`src/rtl/imem_arbiter.sv`:
```
// imem_arbiter: zero-fills a single-ported memory after reset, then shares it
// between a read-only fetch port and a read/write loader port, round-robin.
module imem_arbiter #(
    parameter int AW = 5,
    parameter int DW = 32
) (
    input  logic          clk,
    input  logic          reset,
    input  logic          a_req,
    input  logic [AW-1:0] a_addr,
    output logic          a_gnt,
    output logic          a_rvalid,
    output logic [DW-1:0] a_rdata,
    input  logic          b_req,
    input  logic          b_we,
    input  logic [AW-1:0] b_addr,
    input  logic [DW-1:0] b_wdata,
    output logic          b_gnt,
    output logic          b_rvalid,
    output logic [DW-1:0] b_rdata,
    output logic [AW-1:0] mem_addr,
    output logic [DW-1:0] mem_din,
    output logic          mem_rd,
    output logic          mem_wr,
    input  logic [DW-1:0] mem_dout,
    output logic          init_done
);
    typedef enum logic [1:0] {INIT, IDLE, ACCESS} state_t;
    state_t state, state_nxt;
    logic [AW-1:0] cnt;
    logic last_b, owner_b, rd_done;
    always_comb begin
        a_gnt = (state != INIT) && a_req && (!b_req || last_b);
        b_gnt = (state != INIT) && b_req && !a_gnt;
        state_nxt = (state == INIT) ? (&cnt ? IDLE : INIT) : ((a_gnt || b_gnt) ? ACCESS : IDLE);
        rd_done = (state == ACCESS) && mem_rd;
    end
    always_ff @(posedge clk) begin
        if (reset) begin
            state     <= INIT;
            cnt       <= '0;
            last_b    <= 1'b1;
            owner_b   <= 1'b0;
            init_done <= 1'b0;
            a_rvalid  <= 1'b0;
            b_rvalid  <= 1'b0;
            a_rdata   <= '0;
            b_rdata   <= '0;
            mem_addr  <= '0;
            mem_din   <= '0;
            mem_rd    <= 1'b0;
            mem_wr    <= 1'b0;
        end else begin
            state    <= state_nxt;
            a_rvalid <= rd_done && !owner_b;
            b_rvalid <= rd_done && owner_b;
            if (rd_done && !owner_b) a_rdata <= mem_dout;
            if (rd_done && owner_b) b_rdata <= mem_dout;
            // sweep writes the address the counter holds, so addr 31 lands on the last INIT edge
            if (state == INIT) begin
                cnt      <= cnt + AW'(1);
                mem_addr <= cnt;
                mem_din  <= '0;
                mem_wr   <= 1'b1;
                mem_rd   <= 1'b0;
                if (&cnt) init_done <= 1'b1;
            end else if (a_gnt) begin
                mem_addr <= a_addr;
                mem_rd   <= 1'b1;
                mem_wr   <= 1'b0;
                owner_b  <= 1'b0;
                last_b   <= 1'b0;
            end else if (b_gnt) begin
                mem_addr <= b_addr;
                mem_din  <= b_wdata;
                mem_rd   <= !b_we;
                mem_wr   <= b_we;
                owner_b  <= 1'b1;
                last_b   <= 1'b1;
            end else begin
                mem_rd <= 1'b0;
                mem_wr <= 1'b0;
            end
        end
    end
endmodule

```
`config.mk`:
```
export PLATFORM = asap7
export DESIGN_NAME = imem_arbiter
export DESIGN_NICKNAME = d
export VERILOG_FILES = /design/src/rtl/imem_arbiter.sv
export SDC_FILE = /design/constraint.sdc
export NUM_CORES = 1
export LEC_CHECK = 0
export ABC_AREA = 0
export ABC_CLOCK_PERIOD_IN_PS = 321
export BUFFER_PORTS_ARGS = -buffer_cell BUFx2_ASAP7_75t_R
export CELL_PAD_IN_SITES_DETAIL_PLACEMENT = 1
export CELL_PAD_IN_SITES_GLOBAL_PLACEMENT = 1
export CORE_ASPECT_RATIO = 0.75
export CORE_MARGIN = 0.5
export CORE_UTILIZATION = 42
export CORNER = BC
export DETAILED_ROUTE_END_ITERATION = 6
export PLACE_DENSITY = 0.9
export REMOVE_ABC_BUFFERS = 1
export SLEW_MARGIN = 20
export SYNTH_ARGS = -nofsm -noshare
export SYNTH_HDL_FRONTEND = slang
export SYNTH_SLANG_ARGS = --single-unit
```
`constraint.sdc`:
```
# times in ps, capacitances in fF
create_clock -name clk -period 321 [get_ports clk]
set_input_delay 48.15 -clock clk [delete_from_list [all_inputs] [get_ports clk]]
set_output_delay 48.15 -clock clk [all_outputs]
set_load 2 [all_outputs]
```
Word level (Yosys, flattened, before mapping)
Index checks and enable logic that the tools add are counted.

Register bits after elaboration: 115. Bits of input ports: 79. Output and inout port bits: 108. Logic and storage cells: 52.

Add/subtract/negate cells: 1. Eq/ne operators: 1. Muxes and demuxes: 13. Bitwise logic cells: 2. Reduce and logical (&&, ||, !) cells: 22.

Operators by type and width (number): two-way mux 5 bit (3); two-way mux 1 bit (8); logical AND 1 bit (7); AND reduction 6 bit (1); adder 5 x 1 -> 5 bit, second input constant (1); AND reduction 5 bit (1); zero test 1 bit (4); two-way mux 2 bit (2); AND reduction 2 bit (2); nonzero test 2 bit (2); nonzero test 3 bit (1); == test 2 bit, second input constant (1); zero test 2 bit (1); logical OR 1 bit (2); NOT 1 bit (2); OR reduction 2 bit (1).

Depth between registers and ports, before layout
Gate-level depths: netlist of run 1.

Depth in word-level cells: 8. Gate-level depth with buffers: 6. Gate-level depth less buffers: 5.

Least setup slack after synthesis of run 1
No wires, ideal clock.

Path type: input to output. From: input a_req. To: output b_gnt. Data arrival time: 131.3 ps. Required time: 272.8 ps. Path slack: 141.6 ps. Stages on the path: 4. Path buffers: 2. Path through: BUFx4f -> AO221x2 -> INVx2 -> BUFx3.

Longest elaborated chain between the ends: 4.

Ends and longest elaborated chain: from (decl) (line 9) `input logic a_req,`; logical AND 1 bit (2 in a row) (line 33) `a_gnt = (state != INIT) && a_req && (!b_req || last_b);`; zero test 1 bit (line 34) `b_gnt = (state != INIT) && b_req && !a_gnt;`; logical AND 1 bit (line 34); to (decl) (line 18) `output logic b_gnt,`.

Every way passes these cells.

Worst setup path after layout of run 1
From: register state[1]. To: output a_gnt.

Longest elaborated chain between the ends: 3.

Ends and longest elaborated chain: from (decl) (line 29) `state_t state, state_nxt;`; from (signal assigned) (line 54) `state <= state_nxt;`; nonzero test 2 bit (line 33); logical AND 1 bit (2 in a row) (line 33); to (decl) (line 11) `output logic a_gnt,`.

Every way passes these cells.

==> metrics.log, run 1 <==
INFO  metric status = complete, no violations
INFO  metric die_width = between 15 and 20 µm
INFO  metric synth.ff_latch_count = 115
INFO  metric path_cells = NAND2x1 -> AND3x1 -> BUFx2
INFO  metric critical_path_peak_fanout = 20
INFO  metric slew_headroom = 0.279
INFO  metric dp_slack = 102 ps
INFO  metric final_nets = 776
INFO  metric global_route.overflow_total = 0
INFO  metric cell_count_after_synthesis = 522
INFO  metric clock_tree_from_tritoncts = done
INFO  metric timing.critical_path.to_type = output port
INFO  metric cts_post_setup_buffers_inserted = 0
INFO  metric final_cell_area = approximately 88 µm²
INFO  metric synthDistinctLibCells = 27
INFO  metric timing.critical_path.buf_inv = 1
INFO  metric dr_total_vias = roughly 5100
INFO  metric hold_buffers = 0
INFO  metric clk_root_buffer_cell = BUFx4
INFO  metric cts_buffer_depth = 2
INFO  metric drt_iter0_drc = approximately 110
INFO  metric avgSynthCellArea = roughly 0.13 µm²
INFO  metric final_report_setup_violation_count = 0
INFO  metric place_area = ~81 µm²
INFO  metric drc = 0
INFO  metric floorplan.die_area = 188 µm²
INFO  metric power.density = 15600 mW/mm²
INFO  metric min_period_over_period = 0.849
INFO  metric timing.critical_path.arrival = 225 ps
INFO  metric power.static_leakage = 59.9 nW
INFO  metric setup_slack = just under 50 ps
INFO  metric antennaDiodeCount = 0
INFO  metric totalNegativeSetupSlack = 0 ps
INFO  metric cts_num_sinks = 115
INFO  metric final_core_util = 0.555
INFO  metric multiInputGateArea = 26.2 µm²
INFO  metric grt_start_max_net_pins = between 70 and 80
INFO  metric antenna_violating_nets_post_route = 0
INFO  metric cts_buffers = 17
INFO  metric final_hold_viol_count = 0
INFO  metric ys_warn_count = 1
INFO  metric drt_pre_antenna_iters = 3
INFO  metric max_clock_freq = 3670 MHz
INFO  metric buffer_ports.inserted = 186
INFO  metric initial_cell_density_of_the_core = 0.430
INFO  metric grt_setup_unrepaired = false
INFO  metric globalplace.congestion = 0.544
INFO  metric synthTopCellsByArea = DFFHQNx1 (49%), OA211x2 (17%), NAND2x1 (9.5%)
INFO  metric min_path_type = input port to flop
INFO  metric clock_skew = ~3.5 ps
INFO  metric post-synth-top-area-cell = DFFHQNx1
INFO  metric first_global_vias = ~5300
INFO  metric worstMarginPinSlew = between 200 and 250 ps
INFO  metric cts.clk_slew.worst_paths = about 11 ps
INFO  metric cap_violations = 0
INFO  metric insertion_delay = roughly 60 ps
INFO  metric route.m3.wl = 730 µm
INFO  metric layout_min_cycle_time = roughly 270 ps
INFO  metric synth_area = 67.9 µm²
INFO  metric critical_path.startpoint_type = flop
INFO  metric floorplan.io_pins = approximately 190
INFO  metric coreArea = 158 µm²
INFO  metric filler_cell_count = 1136
INFO  metric timing.critical_path.slowest_cell_delay = just under 60 ps
INFO  metric postRouteWirelength = 1520 µm
INFO  metric post_drt_via_cell_ratio = 6.44
INFO  metric wl_m2 = 581 µm
INFO  metric floorplan.die.height = ~12 µm
INFO  metric synth_sequential_area_ratio = 0.494
INFO  metric groute.usage.overall = 0.0991
INFO  metric syn_to_final_growth = 29.1%
INFO  metric h_tree_level_count = 4
INFO  metric layout.area.seq = 33.5 µm²
INFO  metric synth_top_cell_area_share = 0.494
INFO  metric slew_viol_final = 0
INFO  metric wl_per_cell = just under 2 µm
INFO  metric timing.critical_path.max_delay_family = simple AND/OR/NAND/NOR gates
INFO  metric worst-setup-path-type = flop to output port
INFO  metric grt_first_pass_wirelength = 2440 µm
INFO  metric whs = ~2.5 ps
INFO  metric vdd_ir_drop_max = 6390 µV
INFO  metric num_rows = 40
INFO  metric worst_ep_required_time = 273 ps
INFO  metric dp_hpwl = between 1000 and 1500 µm
INFO  metric cp_max_delay_cell = NAND2x1
INFO  metric totalPowerFinal = between 1 and 1.5 mW
INFO  metric postCtsResizedCells = 0
INFO  metric post_route_cells_drive_above_1_share = 0.528
INFO  metric dr_wl_m4 = about 130 µm
INFO  metric place.detailed.instances = 758
INFO  metric final-instance-count-excl-fill = between 700 and 800
==> Yosys cell counts (all sizes together) <==
library cell    n
DFFHQN        115
INV           114
OA211         100
NAND2          74
BUF            36
OR2            34
AND2           10
AND3            7
AO21            6
OAI21           5
AND4            4
AOI21           3
AO221           2
NOR2            2
OR3             2
OR4             2
AO32            1
AOI211          1
AOI221          1
OA21            1
OR5             1
XOR2            1
==> layout make-up <==
cell class	count	share of cell area
Sequential cell	115	0.383
Clock buffer	23	0.0637
Clock inverter	9	0.00998
Timing Repair Buffer	192	0.161
Tap cell	80	0.0266
Inverter	114	0.0572
Multi-Input combinational cell	257	0.299
==> final timing paths <==
check	start	depth (start not counted)	slack, ps	end
min reg2reg	init_done	1	37	init_done
min	reset	2	3	state[0]
max reg2reg	state[0]	5	75	a_rdata[24]
max	state[1]	3	48	a_gnt
==> registers in the layout (all words and copies together) (netlist names) <==
register / cells
b_rdata: 32
state: 2
b_rvalid: 1
last_b: 1
mem_rd: 1
cnt: 5
owner_b: 1
a_rdata: 32
a_rvalid: 1
mem_addr: 5
init_done: 1
mem_wr: 1
mem_din: 32
==> power by group <==
part	internal, mW	leakage (nW)	total (mW)	switching, mW
clock network	0.520	6.18	0.785	0.265
logic	0.0216	34.8	0.0399	0.0182
registers	0.544	18.9	0.546	0.00221
==> routing by layer <==
metal | vias to the layer above | global-route usage | share of wire
M7 | - | 0 | 0
M4 | 132 | 0.0362 | 0.087
M5 | 0 | 0.0391 | 0.049
M6 | 0 | 0 | 0
M1 | 2030 | - | -
M3 | 311 | 0.196 | 0.48
M2 | 2618 | 0.215 | 0.38
==> cells in the final DEF, fill, tap and decap left out, drive strengths merged <==
master  Yosys  routed
XOR2        1       1
DFFHQN    115     115
NAND2      74      74
AND4        4       4
NOR2        2       2
OR5         1       1
AOI211      1       1
BUF        36     215
AOI221      1       1
AND3        7       7
INV       114     123
AO21        6       6
OR2        34      34
OA211     100     100
AO221       2       2
AOI21       3       3
OA21        1       1
OR3         2       2
OR4         2       2
AND2       10      10
AO32        1       1
OAI21       5       5
==> cell families (layout without fill, tap and decap cells) <==
logic type / after synthesis / count (layout) / synth area share
AOI/OAI and AO/OA: 120 / 120 / 0.207
xor gates and xnor gates: 1 / 1 / 0.00236
buffers and inverters: 150 / 338 / 0.120
DFF: 115 / 115 / 0.494
and+or+nand+nor: 136 / 136 / 0.177
No activity file was read; power rests on OpenSTA's default activity.
==> inputs of run 2 (changes only) <==
--- a/config.mk
+++ b/config.mk
@@ -5,17 +5,17 @@
 export SDC_FILE = /design/constraint.sdc
 export NUM_CORES = 1
 export LEC_CHECK = 0
-export ABC_AREA = 0
-export ABC_CLOCK_PERIOD_IN_PS = 321
+export ABC_AREA = 1
+export ABC_CLOCK_PERIOD_IN_PS = 260
 export BUFFER_PORTS_ARGS = -buffer_cell BUFx2_ASAP7_75t_R
 export CELL_PAD_IN_SITES_DETAIL_PLACEMENT = 1
 export CELL_PAD_IN_SITES_GLOBAL_PLACEMENT = 1
 export CORE_ASPECT_RATIO = 0.75
 export CORE_MARGIN = 0.5
-export CORE_UTILIZATION = 42
+export CORE_UTILIZATION = 40
 export CORNER = BC
 export DETAILED_ROUTE_END_ITERATION = 6
-export PLACE_DENSITY = 0.9
+export PLACE_DENSITY = 0.85
 export REMOVE_ABC_BUFFERS = 1
 export SLEW_MARGIN = 20
 export SYNTH_ARGS = -nofsm -noshare
==> constraint.sdc (replaced) <==
# times in ps, capacitances in fF
create_clock -name clk -period 260 [get_ports clk]
set_input_delay 39 -clock clk [delete_from_list [all_inputs] [get_ports clk]]
set_output_delay 39 -clock clk [all_outputs]
set_load 2 [all_outputs]
==> metrics.log, run 2 <==
INFO  metric avgSynthCellArea = 0.135 µm² (+3.4%)
INFO  metric grt_setup_unrepaired = false
INFO  metric final_nets = 867 (+12%)
INFO  metric slew_headroom = 0.656 (+0.377)
INFO  metric initial_cell_density_of_the_core = 0.404 (-0.0259)
INFO  metric die_width = 16.6 µm (+5.6%)
INFO  metric grt_start_max_net_pins = 53 (-31%)
INFO  metric cts.clk_slew.worst_paths = 11 ps (about the same)
INFO  metric min_from = b_wdata[3]
INFO  metric cp_max_delay_cell = DFFHQNx1
INFO  metric drt_iter0_drc = 50 (-56%)
INFO  metric timing.rr.end = mem_din[26]
INFO  metric synth_async_sr_flop_share = 0 (unchanged)
INFO  metric clk_root_buffer_cell = BUFx4
INFO  metric synthTopCellsByArea = DFFHQNx1 (46%), OAI21x1 (17%), AOI21x1 (17%)
INFO  metric coreArea = 180 µm² (+14%)
INFO  metric floorplan.die.height = 12.7 µm (+5.5%)
INFO  metric totalNegativeSetupSlack = 0 ps (unchanged)
INFO  metric cts_num_sinks = 115 (unchanged)
INFO  metric worstSetupStartpoint = last_b
INFO  metric biggestRegsByFlops = a_rdata (32), b_rdata (32), mem_din (32)
INFO  metric dr_total_vias = 5490 (+7.8%)
INFO  metric timing.critical_path.buf_inv = 2 (+1)
INFO  metric post_drt_via_cell_ratio = 6.20 (-3.8%)
INFO  metric worstMarginPinSlew = 110 ps (-121 ps)
INFO  metric max_clock_freq = about 4200 MHz
INFO  metric final_report_setup_violation_count = 0 (unchanged)
INFO  metric postCtsResizedCells = 0 (unchanged)
INFO  metric clock_tree_from_tritoncts = done
INFO  metric clock_skew = 3.20 ps (-0.265 ps)
INFO  metric setup_slack = 21.8 ps (-26.5 ps)
INFO  metric drc = 0 (unchanged)
INFO  metric wl_m2 = 627 µm (+7.9%)
INFO  metric critical_path.startpoint_type = flop
INFO  metric global_route.overflow_total = 0 (unchanged)
INFO  metric dp_hpwl = 1200 µm (+7.0%)
INFO  metric worst_ep_required_time = 221 ps (-52 ps)
INFO  metric worst-setup-path-type = flop to output port
INFO  metric num_rows = 43 (+7.5%)
INFO  metric vdd_ir_drop_max = 8190 µV (+28%)
INFO  metric layout_min_cycle_time = 238 ps
INFO  metric path_cells = INVx1 -> OAI21x1 -> NOR2x1 -> BUFx2
INFO  metric min_period_over_period = 0.916
INFO  metric buffer_ports.inserted = 186 (unchanged)
INFO  metric post-synth-top-area-cell = DFFHQNx1
INFO  metric antenna_violating_nets_post_route = 0 (unchanged)
INFO  metric timing.critical_path.max_delay_family = flip-flops
INFO  metric timing.critical_path.to_type = output port
INFO  metric postSynth.topFlopCell = DFFHQNx1
INFO  metric synth_area = 72.6 µm² (+7.0%)
INFO  metric groute.usage.overall = 0.102 (+0.00262)
INFO  metric dr_wl_m4 = 196 µm (+48%)
INFO  metric worst_r2r_path_depth = 6 (+1)
INFO  metric power.density = 17000 mW/mm² (+8.6%)
INFO  metric hold_path_end = mem_din[3]
INFO  metric filler_cell_count = 1263 (+11%)
INFO  metric most_common_cell_in_the_netlist = DFFHQNx1
INFO  metric flop2flop_setup_slack = 53 ps (-22 ps)
INFO  metric cts_post_setup_buffers_inserted = 0 (unchanged)
INFO  metric place_area = 86.7 µm² (+6.7%)
INFO  metric critical_path.reg2reg.startpoint = last_b
INFO  metric yosys-top-cells-count = DFFHQNx1 (115), INVx1 (113), OAI21x1 (107)
INFO  metric timing.critical_path.slowest_cell_delay = 40 ps (-18 ps)
INFO  metric final_hold_viol_count = 0 (unchanged)
INFO  metric final_common_cell = BUFx2
INFO  metric syn_to_final_growth = 33.8%
INFO  metric power.static_leakage = 57.3 nW (-4.4%)
INFO  metric antennaDiodeCount = 0 (unchanged)
INFO  metric synth_top_cell_area_share = 0.462 (-0.0322)
INFO  metric post_route_cells_drive_above_1_share = 0.389 (-0.139)
INFO  metric slew_viol_final = 0 (unchanged)
INFO  metric cts_buffer_depth = 2 (unchanged)
INFO  metric dp_slack = 51.3 ps (-50.4 ps)
INFO  metric globalplace.congestion = 0.560 (+3.0%)
INFO  metric status = complete, no violations
INFO  metric final_cell_area = 97.2 µm² (+11%)
INFO  metric insertion_delay = 60 ps (about the same)
INFO  metric hold-path-cell-count = 4 (+2)
INFO  metric final_core_util = 0.540 (-0.0146)
INFO  metric timing.critical_path.arrival = 199 ps (-25 ps)
INFO  metric synth.ff_latch_count = 115 (unchanged)
INFO  metric cts_buffers = 17 (unchanged)
INFO  metric h_tree_level_count = 4 (unchanged)
INFO  metric floorplan.die_area = 210 µm² (+11%)
INFO  metric min_path_type = input port to flop
INFO  metric wl_per_cell = 1.90 µm (-1.2%)
INFO  metric postRouteWirelength = 1690 µm (+11%)
INFO  metric synth_sequential_area_ratio = 0.462 (-0.0322)
INFO  metric critical_path_peak_fanout = 8 (-60%)
INFO  metric ys_warn_count = 1 (unchanged)
INFO  metric route.m3.wl = 809 µm (+11%)
INFO  metric totalPowerFinal = 1.65 mW (+20%)
INFO  metric floorplan.io_pins = 187 (unchanged)
INFO  metric cap_violations = 0 (unchanged)
INFO  metric most-common-layout-cells = BUFx2 (253), DFFHQNx1 (115), INVx1 (112)
INFO  metric synthDistinctLibCells = 21 (-22%)
INFO  metric grt_first_pass_wirelength = 2770 µm (+13%)
INFO  metric first_global_vias = 5744 (+9.0%)
INFO  metric cell_count_after_synthesis = 540 (+3.4%)
INFO  metric drt_pre_antenna_iters = 4 (+1)
run 2: worst register-to-register path, stage delays in order (launching register included):
cell and delay [ps]:
DFFHQNx1 39, INVx1 14, OAI21x1 29, NAND2x2 25, BUFx6f 30, OAI21x1 45, AOI21x1 12
run 2: routing by layer:
metal,GRT usage,up-vias
M7,0,-
M6,0,0
M5,0.0284,2
M4,0.0559,96
M3,0.201,308
M2,0.213,2883
M1,-,2201
run 2: kinds of logic after synthesis:
| family | share of synthesized area |
|---|---|
| flops | 0.462 |
| simple gates | 0.0703 |
| buf+inv | 0.120 |
| compound gates | 0.348 |
run 2: cell type report:
type	instances	area (µm²)	share of cell area
Clock buffer	27	5.37	0.0552
Clock inverter	4	0.321	0.00330
Inverter	116	5.13	0.0528
Multi-Input combinational cell	272	30.5	0.314
Sequential cell	115	33.5	0.345
Tap cell	86	2.51	0.0258
Timing Repair Buffer	266	19.8	0.204
run 2: how the worst max path moves through the flow:
| stage | endpoint | slack (ps) | depth (start not counted) |
|---|---|---|---|
| 6_report | a_gnt | 22 | 4 |
| 5_1_grt | a_gnt | 12 | 4 |
| 4_1_cts | a_gnt | 19 | 4 |
| 3_5_place_dp | mem_addr[4] | 51 | 7 |
| 3_3_place_gp | mem_din[8] | 57 | 6 |
| 2_1_floorplan | mem_rd | -202 | 4 |
run 2: report_power, final:
| part | leakage, nW | internal, mW | switching, mW | total (mW) |
|---|---|---|---|---|
| Sequential | 18.9 | 0.672 | 0.00236 | 0.674 |
| Combinational | 33.1 | 0.0553 | 0.0585 | 0.114 |
| Clock | 5.28 | 0.575 | 0.287 | 0.862 |
| Total | 57.3 | 1.30 | 0.348 | 1.65 |
run 2: through the flow:
| stage | hold slack [ps] | cells |
|---|---|---|
| after floorplan | 33.7 | 503 |
| after global placement | 35.6 | 789 |
| after detailed placement | 36.3 | 789 |
| after CTS | 2.78 | 886 |
| after global routing | 1.44 | 886 |
| final | 4.20 | 886 |
run 2: what timing repair did:
item,CTS,global route
hold buffers,66,0
hold endpoints to repair,102,0
endpoints found under the setup margin,0,0
